**config.mk**
```make
export PLATFORM = asap7
export DESIGN_NAME = display_scan_scheduler
export DESIGN_NICKNAME = d
export VERILOG_FILES = /design/src/rtl/display_scan_scheduler.sv
export SDC_FILE = /design/constraint.sdc
export NUM_CORES = 1
export LEC_CHECK = 0
export BUFFER_PORTS_ARGS = -buffer_cell BUFx2_ASAP7_75t_R
export CORE_MARGIN = 3
export CORE_UTILIZATION = 45
export CORNER = BC
export DETAILED_ROUTE_END_ITERATION = 10
export MAX_ROUTING_LAYER = M5
export PLACE_DENSITY_LB_ADDON = 0.3
export SYNTH_ARGS = -nofsm -noshare
export SYNTH_HDL_FRONTEND = slang
export SYNTH_SLANG_ARGS = --single-unit
```
**constraint.sdc**
```tcl
# times in ps, capacitances in fF
create_clock -name clk -period 383 [get_ports clk]
set_input_delay 57.45 -clock clk [delete_from_list [all_inputs] [get_ports clk]]
set_output_delay 57.45 -clock clk [all_outputs]
set_load 1 [all_outputs]
```
**src/rtl/display_scan_scheduler.sv**
```systemverilog
// display_scan_scheduler: owns the 4-digit 7-segment display. Picks the
// source for the current game state, latches it once per frame so the
// picture never tears, scans the digits and blinks the field while paused.
module display_scan_scheduler #(
   parameter int SCAN_DIV       = 27000,
   parameter int BLINK_FRAMES   = 125,
   parameter bit SEG_ACTIVE_LOW = 1'b0
) (
   input  logic        clk,
   input  logic        rst,
   input  logic [2:0]  presente,
   input  logic [27:0] display_menu,
   input  logic [27:0] display_game,
   input  logic [27:0] display_score,
   output logic [6:0]  seg,
   output logic [3:0]  an,
   output logic        frame_tick,
   output logic [1:0]  digit_idx
);

   localparam int DIV_W = (SCAN_DIV > 1) ? $clog2(SCAN_DIV) : 1;
   localparam int BLK_W = (BLINK_FRAMES > 1) ? $clog2(BLINK_FRAMES) : 1;
   localparam logic [DIV_W-1:0] DIV_LAST   = DIV_W'(SCAN_DIV - 1);
   localparam logic [BLK_W-1:0] BLINK_LAST = BLK_W'(BLINK_FRAMES - 1);
   localparam logic [6:0]       SEG_OFF    = SEG_ACTIVE_LOW ? 7'h7F : 7'h00;

   typedef enum logic [2:0] {
      SEL_BLANK = 3'd0,
      SEL_MENU  = 3'd1,
      SEL_GAME  = 3'd2,
      SEL_SCORE = 3'd3,
      SEL_BLINK = 3'd4
   } sel_e;

   logic [DIV_W-1:0] div_q, div_d;
   logic [1:0]       digit_q, digit_d;
   sel_e             sel_q, sel_d;
   logic [27:0]      snap_q, snap_d;
   logic [BLK_W-1:0] blink_cnt_q, blink_cnt_d;
   logic             blink_on_q, blink_on_d;
   logic [6:0]       seg_q, seg_d;
   logic [3:0]       an_q, an_d;
   logic             ft_q, ft_d;
   logic             scan_tick, frame_bnd;
   logic [6:0]       raw_seg;

   assign scan_tick = (div_q == DIV_LAST);
   assign frame_bnd = scan_tick && (digit_q == 2'd3);

   // Digit-slot divider and digit pointer; the pointer moves once per slot.
   always_comb begin
      div_d   = scan_tick ? '0 : div_q + 1'b1;
      digit_d = scan_tick ? digit_q + 2'd1 : digit_q;
   end

   // Selector state register: only changes at a frame boundary.
   always_ff @(posedge clk) begin
      if (rst) sel_q <= SEL_BLANK;
      else     sel_q <= sel_d;
   end

   // Next selector: map the game state onto a display source at frame boundaries.
   always_comb begin
      sel_d = sel_q;
      if (frame_bnd) begin
         case (presente)
            3'd1, 3'd2: sel_d = SEL_MENU;
            3'd3:       sel_d = SEL_GAME;
            3'd4:       sel_d = SEL_SCORE;
            3'd5:       sel_d = SEL_BLINK;
            default:    sel_d = SEL_BLANK;
         endcase
      end
   end

   // Snapshot and blink phase for the frame about to start.
   always_comb begin
      snap_d      = snap_q;
      blink_cnt_d = blink_cnt_q;
      blink_on_d  = blink_on_q;
      if (frame_bnd) begin
         case (sel_d)
            SEL_MENU:             snap_d = display_menu;
            SEL_GAME, SEL_BLINK:  snap_d = display_game;
            SEL_SCORE:            snap_d = display_score;
            default:              snap_d = '0;
         endcase
         if (sel_d == SEL_BLINK) begin
            if (sel_q != SEL_BLINK) begin
               // fresh pause always starts with the field visible
               blink_cnt_d = '0;
               blink_on_d  = 1'b1;
            end else if (blink_cnt_q == BLINK_LAST) begin
               blink_cnt_d = '0;
               blink_on_d  = ~blink_on_q;
            end else begin
               blink_cnt_d = blink_cnt_q + 1'b1;
            end
         end else begin
            blink_cnt_d = '0;
            blink_on_d  = 1'b1;
         end
      end
   end

   // Output decode: seg and an switch together, using the next digit and
   // the next snapshot so the first digit of a frame already shows new data.
   always_comb begin
      an_d    = an_q;
      seg_d   = seg_q;
      ft_d    = frame_bnd;
      raw_seg = 7'h00;
      if (scan_tick) begin
         an_d = ~(4'b0001 << digit_d);
         case (digit_d)
            2'd0:    raw_seg = snap_d[6:0];
            2'd1:    raw_seg = snap_d[13:7];
            2'd2:    raw_seg = snap_d[20:14];
            default: raw_seg = snap_d[27:21];
         endcase
         if ((sel_d == SEL_BLINK) && !blink_on_d) raw_seg = 7'h00;
         seg_d = SEG_ACTIVE_LOW ? ~raw_seg : raw_seg;
      end
   end

   // Datapath registers; reset blanks the display at once.
   always_ff @(posedge clk) begin
      if (rst) begin
         div_q       <= '0;
         digit_q     <= 2'd3;
         snap_q      <= '0;
         blink_cnt_q <= '0;
         blink_on_q  <= 1'b1;
         seg_q       <= SEG_OFF;
         an_q        <= 4'b1111;
         ft_q        <= 1'b0;
      end else begin
         div_q       <= div_d;
         digit_q     <= digit_d;
         snap_q      <= snap_d;
         blink_cnt_q <= blink_cnt_d;
         blink_on_q  <= blink_on_d;
         seg_q       <= seg_d;
         an_q        <= an_d;
         ft_q        <= ft_d;
      end
   end

   assign seg        = seg_q;
   assign an         = an_q;
   assign frame_tick = ft_q;
   assign digit_idx  = digit_q;

endmodule

```
==> results.sh, run 1 <==
export IMPL_synth_top_area_share=0.324
export IMPL_rsz0062_at_grt="no"
export IMPL_numCtsBuffers=9
export IMPL_period_minus_slack_ps=325
export IMPL_worstSetupEndpointType="register"
export IMPL_async_flop_share=0
export IMPL_reg2reg_from="div_q[0]$_SDFF_PP0_"
export IMPL_synth_compound_gate_area_share=0.343
export IMPL_htree_levels=3
export IMPL_clockBufferDepth=2
export IMPL_post_cts_setup_buffer_count=0
export IMPL_power_w=0.000526
export IMPL_ir_worst_vdd_v=0.00245
export IMPL_area_growth_pct=15.6
export IMPL_synth_xor_area_frac=0.0264
export IMPL_wl_um=1600
export IMPL_ios=103
export IMPL_synth_seq_cells=68
export IMPL_synth_comb_area_leader="compound AO/OA/AOI/OAI gates"
export IMPL_avgViaCountPerCell=7.48
export IMPL_drt_initial_drc_count=185
export IMPL_whs_endpoint="snap_q[17]$_SDFF_PP0_"
export IMPL_critPathArrivalTime_ps=368
export IMPL_drive_gt1_frac=0.381
export IMPL_cpMostUsedCell="AO221x1"
export IMPL_drv_slew=0
export IMPL_worst_pin_slew_ps=121
export IMPL_yosys_top_cells_count="DFFHQNx1, AND3x1, AO21x1, INVx1, AOI21x1"
export IMPL_clk_pin_slew_ps=17
export IMPL_synth_main_ff_cell="DFFHQNx1"
export IMPL_avgSynthCellArea_um2=0.126
export IMPL_worstSkewPairLatency_ps=47
export IMPL_finalCritPeriodShare=0.848
export IMPL_synth_top_area_cell="DFFHQNx1"
export IMPL_gp_congestion=0.601
export IMPL_gr_total_overflow=0
export IMPL_ys_warn_count=1
export IMPL_wl_m3_um=606
export IMPL_critPathKind="register to register"
export IMPL_startpoint="div_q[0]$_SDFF_PP0_"
export IMPL_design_die_area_um2=312
export IMPL_worstRegToRegCells=9
export IMPL_drc=0
export IMPL_r2r_end="seg[5]$_SDFFE_PP0P_"
export IMPL_grt_pass1_vias=4575
export IMPL_synth_cells=485
export IMPL_yosys_area_share_simple=0.236
export IMPL_start_util=0.465
export IMPL_drtPass1Iterations=4
export IMPL_crit_family="simple AND/OR/NAND/NOR gates"
export IMPL_rows=42
export IMPL_clock_skew_final_ps=3.85
export IMPL_place_inst=646
export IMPL_wl_per_cell_um=2.41
export IMPL_ff2ff_setup_slack_ps=58
export IMPL_track_usage=0.0790
export IMPL_antenna_left=0
export IMPL_slowest_stage="DFFHQNx1"
export IMPL_cts_resized_gates=0
export IMPL_hold_path_depth=3
export IMPL_crit_path_max_fanout=46
export IMPL_grt_max_degree=47
export IMPL_start_kind="register"
export IMPL_netlist_top_cells_area="DFFHQNx1, AND3x1, AOI21x1"
export IMPL_port_buffers=102
export IMPL_hold_slack_ps=26.3
export IMPL_instances_no_fill=662
export IMPL_synthAdderAreaFrac=0
export IMPL_hp_class="input pin to register"
export IMPL_cpPeakStageDelay_ps=52
export IMPL_core_area_um2=132
export IMPL_vias=4951
export IMPL_synth_nets=574
export IMPL_timing_slew_headroom=0.622
export IMPL_synth_area_um2=61.2
export IMPL_hold_viol=0
export IMPL_holdBufCountCts=0
export IMPL_cts_tree="built"
export IMPL_cts_sinks=68
export IMPL_tns_ps=0
export IMPL_required_ps=426
export IMPL_drv_cap=0
export IMPL_num_antenna_cells=0
export IMPL_grt_pass1_wl_um=2410
export IMPL_fmax_ghz=3.08
export IMPL_leakage_nw=44.8
export IMPL_outcome="completed"
export IMPL_min_from="display_game[17]"
export IMPL_ys_seq_area_frac=0.324
export IMPL_setup_viol=0
export IMPL_die_w_um=17.7
export IMPL_post_dp_hpwl_um=1250
export IMPL_cp_cell_sequence="OR3x1, OR5x1, OR4x2, BUFx3, AOI21x1, AO221x1, OAI21x1, AO221x1, AND3x2"
export IMPL_drt_m2_wl_um=638
export IMPL_p_per_area_nw_per_um2=7430
export IMPL_cts_root_buf="BUFx4"
export IMPL_final_nets=662
export IMPL_synth_most_common_cell="DFFHQNx1"
export IMPL_dr_wl_m4_um=278
export IMPL_ys_types=36
export IMPL_cp_num_buf_inv=1
export IMPL_die_height_um=17.7
## stage by stage
stage / util / worst slack, ps / instance area (µm²)
after global routing: 0.538 / 57.7 / 70.8
after detailed placement: 0.524 / 69.4 / 69.1
final: 0.538 / 58.3 / 70.8
after CTS: 0.538 / 67.9 / 70.8
after floorplan: - / 91.5 / 61.2
after global placement: 0.524 / 71.0 / 69.1
## cell families (layout without fill, tap and decap cells)
| family | after synthesis | after routing |
|---|---|---|
| AO/OA/AOI/OAI | 179 | 179 |
| AND/OR/NAND/NOR | 157 | 157 |
| buffers and inverters | 71 | 164 |
| flip-flops | 68 | 68 |
| XOR/XNOR | 10 | 10 |
## cell usage in the layout, fill, tap and decap left out, drive strengths merged
| cell type | instances |
|---|---|
| AO221 | 22 |
| AO22 | 3 |
| XOR2 | 5 |
| AO31 | 1 |
| OR2 | 15 |
| OR3 | 14 |
| AND2 | 17 |
| AO32 | 1 |
| OR4 | 9 |
| AND3 | 59 |
| OA21 | 22 |
| AO222 | 7 |
| BUF | 125 |
| NAND2 | 26 |
| NOR3 | 3 |
| AOI21 | 31 |
| AOI211 | 1 |
| AOI221 | 2 |
| NOR2 | 7 |
| INV | 39 |
| OR5 | 2 |
| AND4 | 4 |
| OAI21 | 27 |
| DFFHQN | 68 |
| OAI22 | 6 |
| AO21 | 41 |
| OA211 | 15 |
| AND5 | 1 |
| XNOR2 | 5 |
## worst min-delay path, stage by stage
cell	delay, ps
BUFx2	11
AOI21x1	9
AOI21x1	7
## how the worst max path moves through the flow
stage / endpoint / slack, ps / depth (start not counted)
CTS: seg[6]$_SDFFE_PP0P_ / 68 / 8
floorplan: blink_cnt_q[6]$_SDFFE_PP0P_ / 92 / 8
global placement: seg[3]$_SDFFE_PP0P_ / 71 / 9
global route: seg[5]$_SDFFE_PP0P_ / 58 / 9
detailed placement: seg[5]$_SDFFE_PP0P_ / 69 / 9
finish: seg[5]$_SDFFE_PP0P_ / 58 / 9
## per-layer routing
| metal | GRT usage | vias to the layer above | share of wire |
|---|---|---|---|
| M7 | - | - | 0 |
| M5 | 0.0211 | 0 | 0.045 |
| M4 | 0.0452 | 58 | 0.17 |
| M3 | 0.0946 | 333 | 0.38 |
| M6 | - | 0 | 0 |
| M2 | 0.140 | 2611 | 0.40 |
| M1 | - | 1949 | - |
## sequential cells by signal, summed over array words and instances (netlist names)
| signal | flops |
|---|---|
| digit_idx | 2 |
| frame_tick | 1 |
| div_q | 15 |
| an | 4 |
| seg | 7 |
| blink_cnt_q | 7 |
| blink_on_q | 1 |
| sel_q | 3 |
| snap_q | 28 |
## where the power goes
| part | internal [W] | leakage, nW | switching [W] |
|---|---|---|---|
| combinational | 0.0000317 | 32.6 | 0.0000305 |
| clock | 0.000102 | 1.30 | 0.0000919 |
| sequential | 0.000268 | 10.9 | 0.00000164 |
## cell type report
| cell class | count | area, µm² |
|---|---|---|
| clock buffer | 16 | 1.72 |
| timing repair buffer | 109 | 8.05 |
| multi-input combinational | 346 | 37.0 |
| sequential | 68 | 19.8 |
| tap | 84 | 2.45 |
| inverter | 39 | 1.71 |
| fill | 660 | 60.9 |
No activity file was read; power rests on OpenSTA's default activity.
==> run 2: changes to the inputs <==
- ABC_AREA: not set -> 1
- clock period: 383 -> 320 ps (I/O delays scaled with it)
==> run 2 against run 1 <==
First-iteration DRC count is 74% lower. Count of clock-buffer cells in the layout stayed put. Via count is 3.7% higher. Die area is 9.9% higher. Synthesized cell count is 22% higher. Global-route usage is 0.068 points lower. Setup slack worse by 47 ps. Combinational power is 21% lower. Register-to-register slack worse by 47 ps. Critical path type unchanged. Critical endpoint is now seg[3]$_SDFFE_PP0P_.
==> results.sh, run 2 <==
export IMPL_num_antenna_cells=0
export IMPL_rsz0062_at_grt="no"
export IMPL_mostFrequentLayoutCells="BUFx2, NAND2x1, NOR2x1, INVx1, DFFHQNx1"
export IMPL_critPathKind="register to register"
export IMPL_power_switching_w=0.000144
export IMPL_use_m2=0.139
export IMPL_seq_power_share=0.465
export IMPL_synth_main_ff_cell="DFFHQNx1"
export IMPL_dr_wl_m4_um=166
export IMPL_async_flop_share=0
export IMPL_clk_pin_slew_ps=16
export IMPL_yosys_top_cells_count="NAND2x1, NOR2x1, INVx1, DFFHQNx1, OAI21x1"
export IMPL_die_w_um=18.5
export IMPL_cp_cell_sequence="INVx1, NOR2x1, NAND2x1, NOR2x1, NAND2x2, OAI21x1, NAND2x1, BUFx6f, NOR2x1, NAND2x1, NOR3x1, OAI21x1, OAI21x1, NOR2x1, OAI21x1, AOI21x1"
export IMPL_fmax_ghz=3.24
export IMPL_p_per_area_nw_per_um2=8370
export IMPL_cts_root_buf="BUFx4"
export IMPL_synth_seq_cells=68
export IMPL_ios=103
export IMPL_worstSetupEndpointType="register"
export IMPL_core_area_um2=152
export IMPL_synth_area_um2=70.5
export IMPL_p_int_w=0.000548
export IMPL_largest_register_ffs=28
export IMPL_outcome="completed"
export IMPL_grt_pass1_vias=4981
export IMPL_tns_ps=0
export IMPL_design_die_area_um2=343
export IMPL_ir_worst_vdd_v=0.00303
export IMPL_start_util=0.465
export IMPL_grt_busiest_layer="M2"
export IMPL_synth_top_area_share=0.281
export IMPL_synth_nets=681
export IMPL_netlist_top_cells_area="DFFHQNx1, NAND2x1, NOR2x1"
export IMPL_ys_warn_count=1
export IMPL_area_growth_pct=17.2
export IMPL_fillers=820
export IMPL_track_usage=0.0783
export IMPL_drt_m2_wl_um=729
export IMPL_place_area_um2=80.1
export IMPL_crit_path_max_fanout=10
export IMPL_min_from="rst"
export IMPL_drt_initial_drc_count=49
export IMPL_synth_top_area_cell="DFFHQNx1"
export IMPL_slowest_stage="DFFHQNx1"
export IMPL_cts_resized_gates=0
export IMPL_port_buffers=102
export IMPL_worst_pin_slew_ps=68.8
export IMPL_m4_usage=0.0264
export IMPL_avgSynthCellArea_um2=0.119
export IMPL_ys_types=32
export IMPL_grt_pass1_wl_um=2650
export IMPL_drv_cap=0
export IMPL_clockBufferDepth=2
export IMPL_grt_max_degree=29
export IMPL_synth_most_common_cell="NAND2x1"
export IMPL_start_kind="register"
export IMPL_crit_family="simple AND/OR/NAND/NOR gates"
export IMPL_critPathArrivalTime_ps=343
export IMPL_htree_levels=3
export IMPL_leakage_nw=53.3
export IMPL_clock_skew_final_ps=3.06
export IMPL_wl_m3_um=724
export IMPL_ys_seq_area_frac=0.281
export IMPL_wl_per_cell_um=2.15
export IMPL_combPwrFrac=0.071
export IMPL_final_cell_area_um2=82.6
export IMPL_finalCritPeriodShare=0.964
export IMPL_final_common_cell="BUFx2"
export IMPL_post_cts_setup_buffer_count=0
export IMPL_period_minus_slack_ps=309
export IMPL_die_height_um=18.5
export IMPL_rows=45
export IMPL_timing_slew_headroom=0.785
export IMPL_numCtsBuffers=9
export IMPL_hp_class="input pin to register"
export IMPL_vias=5136
export IMPL_cts_sinks=68
export IMPL_reg2reg_from="div_q[3]$_SDFF_PP0_"
export IMPL_largest_register="snap_q"
export IMPL_cp_num_buf_inv=2
export IMPL_worstSkewPairLatency_ps=47
export IMPL_avgViaCountPerCell=6.46
export IMPL_drive_gt1_frac=0.322
export IMPL_final_nets=789
export IMPL_startpoint="div_q[3]$_SDFF_PP0_"
export IMPL_m3_usage=0.108
export IMPL_holdBufCountCts=0
export IMPL_power_share_clock=0.464
export IMPL_drv_slew=0
export IMPL_post_dp_hpwl_um=1420
export IMPL_cpPeakStageDelay_ps=51
export IMPL_switching_share=0.208
export IMPL_synth_cells=592
export IMPL_drc=0
export IMPL_drtPass1Iterations=4
export IMPL_required_ps=354
export IMPL_gr_total_overflow=0
export IMPL_cts_tree="built"
export IMPL_setup_viol=0
export IMPL_reg_top3="snap_q x28, div_q x15"
export IMPL_wl_um=1710
export IMPL_hold_viol=0
export IMPL_gp_congestion=0.615
export IMPL_antenna_left=0
[run 2: kinds of logic (layout without fill, tap and decap cells)]
group	Yosys count	after routing	share of synthesized area
buffers and inverters	105	218	0.0854
AND/OR/NAND/NOR	284	284	0.415
XOR/XNOR	6	6	0.0136
flip-flops	68	68	0.281
AO/OA/AOI/OAI	129	129	0.205
[run 2: through the flow]
step,utilization,hold slack [ps],setup WS [ps],std cells,power (W)
6_report,0.545,19.1,11.4,795,0.000691
5_1_grt,0.545,17.8,0.0770,795,0.000706
4_1_cts,0.545,17.6,10.4,795,0.000694
3_5_place_dp,0.528,44.8,13.4,779,0.000383
3_3_place_gp,0.528,44.6,17.5,779,0.000382
2_1_floorplan,-,43.4,31.6,592,0.000352
[run 2: final cells by class]
type,count,area [µm²],area share
Timing Repair Buffer,120,9.21,0.112
Tap cell,90,2.62,0.0318
Inverter,82,3.73,0.0452
Sequential cell,68,19.8,0.240
Multi-Input combinational cell,419,44.7,0.541
Clock buffer,16,2.48,0.0300
[run 2: worst paths after layout]
check	to	slack, ps	depth (start not counted)
hold reg to reg	snap_q[3]$_SDFF_PP0_	45	3
setup reg to reg	seg[3]$_SDFFE_PP0P_	11	16
setup / recovery	seg[3]$_SDFFE_PP0P_	11	16
hold / removal	sel_q[2]$_SDFF_PP0_	19	2
[run 2: power groups by stage]
stage | registers (W) | clock network [W] | logic, W
after floorplan | 0.000333 | 0 | 0.0000190
after global placement | 0.000333 | 0 | 0.0000489
after detailed placement | 0.000333 | 0 | 0.0000493
after CTS | 0.000322 | 0.000323 | 0.0000496
after global routing | 0.000321 | 0.000333 | 0.0000514
final | 0.000322 | 0.000321 | 0.0000493
[run 2: routing by layer]
| layer | share of wire | vias up |
|---|---|---|
| M3 | 0.42 | 251 |
| M6 | 0 | 0 |
| M5 | 0.053 | 0 |
| M4 | 0.097 | 63 |
| M1 | - | 2113 |
| M7 | 0 | - |
| M2 | 0.43 | 2709 |
